<file path="config.mk">
export PLATFORM = asap7
export DESIGN_NAME = gated_residual_unit_flat
export DESIGN_NICKNAME = d
export VERILOG_FILES = /design/src/rtl/gated_residual_unit_pkg.sv /design/src/rtl/gated_residual_unit_if.sv /design/src/rtl/gated_act_lut.sv /design/src/rtl/gated_residual_unit.sv /design/src/flat_wrapper.sv
export SDC_FILE = /design/constraint.sdc
export NUM_CORES = 1
export LEC_CHECK = 0
export BUFFER_PORTS_ARGS = -buffer_cell BUFx2_ASAP7_75t_R
export CAP_MARGIN = 20
export CORE_MARGIN = 1.5
export CORE_UTILIZATION = 56
export CORNER = WC
export DETAILED_ROUTE_END_ITERATION = 10
export PLACE_DENSITY = 0.75
export SYNTH_ARGS = -nofsm -noshare
export SYNTH_HDL_FRONTEND = slang
export SYNTH_SLANG_ARGS = --single-unit
</file>
<file path="constraint.sdc">
# times in ps, capacitances in fF
create_clock -name clk -period 1180 [get_ports clk]
set_clock_uncertainty 20 [all_clocks]
set_input_delay 118 -clock clk [delete_from_list [all_inputs] [get_ports clk]]
set_output_delay 118 -clock clk [all_outputs]
set_load 1 [all_outputs]
</file>
<file path="src/rtl/gated_residual_unit_pkg.sv">
// Shared constants, types and saturation helpers for the gated residual unit.
// All fixed-point values are Q1.6 / Q0.6 with 64 representing 1.0.
package gated_residual_unit_pkg;

  localparam int ONE_Q6     = 64;
  localparam int SIG_OFFSET = 32;
  localparam int TANH_MIN   = -ONE_Q6;
  localparam int TANH_MAX   = ONE_Q6;
  localparam int SIG_MIN    = 0;
  localparam int SIG_MAX    = ONE_Q6;
  localparam int SAT8_MIN   = -128;
  localparam int SAT8_MAX   = 127;
  localparam int SAT16_MIN  = -32768;
  localparam int SAT16_MAX  = 32767;

  typedef logic signed [7:0]  sample_t;
  typedef logic signed [13:0] prod_t;
  typedef logic signed [15:0] acc_t;

  function automatic int clamp(input int v, input int lo, input int hi);
    if (v < lo) return lo;
    if (v > hi) return hi;
    return v;
  endfunction

  function automatic sample_t sat8(input logic signed [8:0] v);
    return sample_t'(clamp(int'(v), SAT8_MIN, SAT8_MAX));
  endfunction

  function automatic acc_t sat16(input logic signed [16:0] v);
    return acc_t'(clamp(int'(v), SAT16_MIN, SAT16_MAX));
  endfunction

endpackage

</file>
<file path="src/rtl/gated_residual_unit_if.sv">
// Sample-in / result-out bundle of the gated residual unit.
// The master side feeds samples; the slave side is the unit itself.
interface gated_residual_unit_if;
  logic                                   in_valid;
  gated_residual_unit_pkg::sample_t       f;
  gated_residual_unit_pkg::sample_t       g;
  gated_residual_unit_pkg::sample_t       x_res;
  logic                                   out_valid;
  gated_residual_unit_pkg::sample_t       y_res;
  gated_residual_unit_pkg::sample_t       z_out;
  gated_residual_unit_pkg::acc_t          skip_out;
  logic                                   skip_done;

  modport master (
    output in_valid, f, g, x_res,
    input  out_valid, y_res, z_out, skip_out, skip_done
  );

  modport slave (
    input  in_valid, f, g, x_res,
    output out_valid, y_res, z_out, skip_out, skip_done
  );
endinterface

</file>
<file path="src/rtl/gated_act_lut.sv">
// Hard-tanh of the filter path and hard-sigmoid of the gate path, purely
// combinational; the arithmetic shift on g floors toward minus infinity.
module gated_act_lut
  import gated_residual_unit_pkg::*;
(
  input  sample_t f_i,
  input  sample_t g_i,
  output sample_t t_o,
  output sample_t s_o
);

  always_comb begin
    t_o = sample_t'(clamp(int'(f_i), TANH_MIN, TANH_MAX));
    s_o = sample_t'(clamp(int'(g_i >>> 2) + SIG_OFFSET, SIG_MIN, SIG_MAX));
  end

endmodule

</file>
<file path="src/rtl/gated_residual_unit.sv">
// Three-stage gated activation with residual add and a windowed skip-sum
// accumulator; no backpressure, one sample per cycle.
module gated_residual_unit
  import gated_residual_unit_pkg::*;
#(
  parameter int unsigned SKIP_LEN = 16
) (
  input logic                  clk,
  input logic                  reset,
  gated_residual_unit_if.slave bus
);

  sample_t t_d, s_d;
  sample_t t_q, s_q, x1_q;
  logic    v1_q;

  prod_t   prod_d, prod_q;
  sample_t x2_q;
  logic    v2_q;

  sample_t z_d, y_d, z_q, y_q;
  logic    v3_q;

  acc_t       acc_d, acc_q, skip_d, skip_q;
  logic [7:0] cnt_d, cnt_q;
  logic       done_d, done_q;
  acc_t       acc_sat;
  logic       window_end;

  gated_act_lut u_act (
    .f_i (bus.f),
    .g_i (bus.g),
    .t_o (t_d),
    .s_o (s_d)
  );

  always_comb begin
    prod_d     = 14'(t_q) * 14'(s_q);
    z_d        = sample_t'(prod_q >>> 6);
    y_d        = sat8(9'(x2_q) + 9'(z_d));
    acc_sat    = sat16(17'(acc_q) + 17'(z_d));
    window_end = (({1'b0, cnt_q} + 9'd1) == 9'(SKIP_LEN));
  end

  // The skip window accumulates on the same edge S3 loads, so skip_done
  // coincides with out_valid of the window's last sample.
  always_comb begin
    acc_d  = acc_q;
    cnt_d  = cnt_q;
    skip_d = skip_q;
    done_d = 1'b0;
    if (v2_q) begin
      if (window_end) begin
        skip_d = acc_sat;
        done_d = 1'b1;
        acc_d  = '0;
        cnt_d  = '0;
      end else begin
        acc_d = acc_sat;
        cnt_d = cnt_q + 8'd1;
      end
    end
  end

  always_ff @(posedge clk) begin
    if (reset) begin
      v1_q   <= 1'b0;
      t_q    <= '0;
      s_q    <= '0;
      x1_q   <= '0;
      v2_q   <= 1'b0;
      prod_q <= '0;
      x2_q   <= '0;
      v3_q   <= 1'b0;
      z_q    <= '0;
      y_q    <= '0;
      acc_q  <= '0;
      cnt_q  <= '0;
      skip_q <= '0;
      done_q <= 1'b0;
    end else begin
      v1_q <= bus.in_valid;
      if (bus.in_valid) begin
        t_q  <= t_d;
        s_q  <= s_d;
        x1_q <= bus.x_res;
      end
      v2_q <= v1_q;
      if (v1_q) begin
        prod_q <= prod_d;
        x2_q   <= x1_q;
      end
      v3_q <= v2_q;
      if (v2_q) begin
        z_q <= z_d;
        y_q <= y_d;
      end
      acc_q  <= acc_d;
      cnt_q  <= cnt_d;
      skip_q <= skip_d;
      done_q <= done_d;
    end
  end

  assign bus.out_valid = v3_q;
  assign bus.z_out     = z_q;
  assign bus.y_res     = y_q;
  assign bus.skip_out  = skip_q;
  assign bus.skip_done = done_q;

endmodule

</file>
<file path="src/flat_wrapper.sv">
// flat-port wrapper written by rule: the top's interface ports become plain ports
module gated_residual_unit_flat import gated_residual_unit_pkg::*;
#(
  parameter int unsigned SKIP_LEN = 16
)
  (clk, reset, bus_in_valid, bus_f, bus_g, bus_x_res, bus_out_valid, bus_y_res, bus_z_out, bus_skip_out, bus_skip_done);
  gated_residual_unit_if bus_i ();
  input logic clk;
  input logic reset;
  input wire logic [$bits(bus_i.in_valid)-1:0] bus_in_valid;
  input wire logic [$bits(bus_i.f)-1:0] bus_f;
  input wire logic [$bits(bus_i.g)-1:0] bus_g;
  input wire logic [$bits(bus_i.x_res)-1:0] bus_x_res;
  output wire logic [$bits(bus_i.out_valid)-1:0] bus_out_valid;
  output wire logic [$bits(bus_i.y_res)-1:0] bus_y_res;
  output wire logic [$bits(bus_i.z_out)-1:0] bus_z_out;
  output wire logic [$bits(bus_i.skip_out)-1:0] bus_skip_out;
  output wire logic [$bits(bus_i.skip_done)-1:0] bus_skip_done;
  assign bus_i.in_valid = bus_in_valid;
  assign bus_i.f = bus_f;
  assign bus_i.g = bus_g;
  assign bus_i.x_res = bus_x_res;
  assign bus_out_valid = bus_i.out_valid;
  assign bus_y_res = bus_i.y_res;
  assign bus_z_out = bus_i.z_out;
  assign bus_skip_out = bus_i.skip_out;
  assign bus_skip_done = bus_i.skip_done;
  gated_residual_unit #(.SKIP_LEN(SKIP_LEN)) u_core (.clk(clk), .reset(reset), .bus(bus_i));
endmodule
</file>
==> results.cfg <==
[place]
gp_congestion = 0.542
dp.cells = 861
portBuffers = 58
dp_hpwl_um = 1260

[clock_network]
clk_pin_slew_ps = 44
cts_setup_buffers = 0
clkLatencyLatePin_ps = 99
cts_resized = 0
cts_tree = built
htreeDepth = 3
clkSinkCount = 98
ctsHoldBuffers = 0
cts_buffers = 9
clock_path_buffers = 2
cts-root-buf = BUFx4

[floorplanning]
ios = 61
chipWidth_um = 16.2
core_area_sq_um = 171
row_count = 48
start_util_pct = 57.1
die_area_sq_um = 262
die_h_um = 16.2

[pwr]
seqPwrFrac_pct = 50.6
p_per_area_nw_per_um2 = 1710
power_leakage_uw = 1.24
power_frac_clock_pct = 26.5
intPower_uw = 120
p_sw_uw = 49.8
p_sw_share_pct = 29.2
vdd.ir_drop.worst_v = 0.000703
combinationalPowerShare_pct = 22.9

[sta]
worst_slew_pin_slew_ps = 221
rsz0062_at_grt = no
fin_crit_ps = 1073
relSlewSlack_pct = 31.0
fin_crit_sh_pct = 91.0
setup_viol = 0
finalSetupTns_ps = 0
hold_viol = 0
drv_slew = 0
timing.fmax_mhz = 932

[logic_synthesis]
ys_ff_latch = 98
synthArstFlopShare_pct = 0
yosys_most_used_dff = DFFHQNx1
syn_inst = 798
synth_warnings = 1
synth_common_cells = 122 x INVx1, 98 x DFFHQNx1, 93 x BUFx2
synthTopCellsByArea = DFFHQNx1 29%, FAx1 7.5%, BUFx2 6.9%
syn-mean-instance-area_sq_um = 0.122
synth.distinct_cells = 40
synth_area_leader_cell = DFFHQNx1
yosys.cell_count.top_type = INVx1
synth_top_area_share_pct = 29.3
syn-num-nets = 861
ys_seq_area_share_pct = 29.3
syn-cell-area_sq_um = 97.6

[routing]
post_drt_wl_per_cell_um = 1.80
vias = 6129
first_pass_iters = 3
drc_errors = 0
ant_nets = 0
wirelength_um = 1580
via_per_inst = 6.99
dr.first_iter.drc_count = 111

[critical_path]
slowest_delay_ps = 193
critPathLaunchType = flop
required_ps = 1257
path_class = reg2reg
path_cells = OR2x2 -> MAJx2 -> AOI221x1 -> NOR2x1 -> MAJx2 -> MAJx2 -> OR5x1 -> AO21x1 -> OA21x2 -> AO21x1 -> FAx1 -> NAND2x1 -> BUFx2 -> AO21x1 -> OAI22x1 -> AND2x2
startpoint = u_core.prod_q[6]
rr_worst_depth = 16
arrival_ps = 1150
worstPathMaxFanout = 7
cp-end-kind = flop
r2r_slack_ps = 107
r2r_start = u_core.prod_q[6]
slowest_stage = FAx1
r2r_end = u_core.acc_q[8]
cp-endpoint = u_core.acc_q[8]

[global_routing]
grt_pass1_vias = 5946
grtUsageTotal_pct = 7.52
grt_pass1_wl_um = 2670
grt_max_degree = 51
grt_overflow = 0

[cells_and_area]
num-nets-final = 839
n_antenna_cell = 0
layout-drive-gt1-share_pct = 36.9
stdcell_count = 877
syn_to_final_growth_pct = 2.06

[worst_hold_path]
min_path_type = in2reg

[status]
status = finished, final reports clean

[run]
max_cap_violations = 0
==> power by group through the flow <==
stage	clock network (uW)	registers, uW	logic [uW]
3_5_place_dp	0	89.7	39.0
6_report	45.3	86.3	39.0
3_3_place_gp	0	89.6	38.5
2_1_floorplan	0	87.3	39.0
4_1_cts	45.8	86.3	39.1
5_1_grt	48.0	86.7	41.0
==> worst max-delay path: cells and delay by family, from the launching register on <==
family	cells	cell delay, ps
DFF	1	110
adders and majority gates	4	349
and+or+nand+nor	5	311
AOI/OAI and AO/OA	6	217
buffers and inverters	1	63
==> registers in the layout, summed over array words and instances (netlist names) <==
name / cells
u_core.acc_q: 16
u_core.bus.out_valid: 1
u_core.bus.skip_done: 1
u_core.bus.skip_out: 16
u_core.bus.y_res: 8
u_core.bus.z_out: 8
u_core.cnt_q: 8
u_core.prod_q: 8
u_core.s_q: 6
u_core.t_q: 8
u_core.v1_q: 1
u_core.v2_q: 1
u_core.x1_q: 8
u_core.x2_q: 8
==> area by class of cell <==
cell class | instances | area (sq um)
fillers | 913 | 71.2
flip-flops and latches | 98 | 28.6
clock buffers | 12 | 1.40
inverters | 122 | 5.35
well taps | 96 | 2.80
repair buffers | 68 | 4.96
clock inverters | 4 | 0.598
multi-input cells | 477 | 55.9
==> through the flow <==
step	area (sq um)	hold WS (ps)	total power (uW)	setup slack [ps]	utilization (%)
finish	99.6	31.4	171	107	58.3
global route	99.6	23.7	176	86.0	58.3
CTS	99.6	27.2	171	111	58.3
detailed placement	97.6	57.7	129	118	57.2
global placement	97.6	57.7	128	131	57.2
floorplan	97.6	54.8	126	166	-
==> cell usage in the layout (no fill, tap or decap), types with 2 or more instances in the layout <==
cell type and n:
AND3x1 14, NAND2x1 54, INVx1 121, MAJx2 18
AO221x1 7, OR2x2 17, FAx1 36, OA21x2 19
AND2x2 37, OAI21x1 7, OAI22x1 6, AO22x1 9
OR3x1 22, XNOR2x1 2, OA211x2 49, OA222x2 2
AND4x1 5, XOR2x2 16, NAND3x1 2, BUFx10 2
OA22x2 3, AOI21x1 6, DFFHQNx1 97, BUFx4 9
OR4x1 7, NOR3x1 2, AOI211x1 3, NOR2x1 49
NOR2x2 2, INVx3 2, AO32x1 9, AOI221x1 2
OA33x2 2, AO21x1 29, XNOR2x2 36, AND5x1 2
BUFx2 69
==> how the worst min path moves through the flow <==
stage / from / end / slack, ps / depth (start not counted)
floorplan: u_core.bus.skip_out[7] / u_core.bus.skip_out[7] / 55 / 1
CTS: bus_f[1] / u_core.t_q[1] / 27 / 2
finish: bus_f[2] / u_core.t_q[2] / 31 / 2
global placement: u_core.bus.skip_out[8] / u_core.bus.skip_out[8] / 58 / 1
global route: bus_f[3] / u_core.t_q[3] / 24 / 2
detailed placement: u_core.bus.skip_out[8] / u_core.bus.skip_out[8] / 58 / 1
==> metal layers <==
| layer | vias to the layer above | global-route usage, % | wire length, um |
|---|---|---|---|
| M1 | 2426 | - | - |
| M2 | 3393 | 15.3 | 566 |
| M3 | 260 | 17.0 | 855 |
| M4 | 50 | 1.99 | 113 |
| M5 | 0 | 1.86 | 42 |
| M6 | 0 | 0 | 0 |
| M7 | - | 0 | 0 |
==> cell families (layout without fill, tap and decap cells) <==
logic type	after synthesis	after routing	synth area share [%]
buf+inv	223	206	13.4
simple gates	215	215	20.0
compound gates	154	154	18.4
flops	98	98	29.3
fa+ha+maj	54	54	9.95
xor+xnor	54	54	8.90
Power figures use the tool's default switching activity.
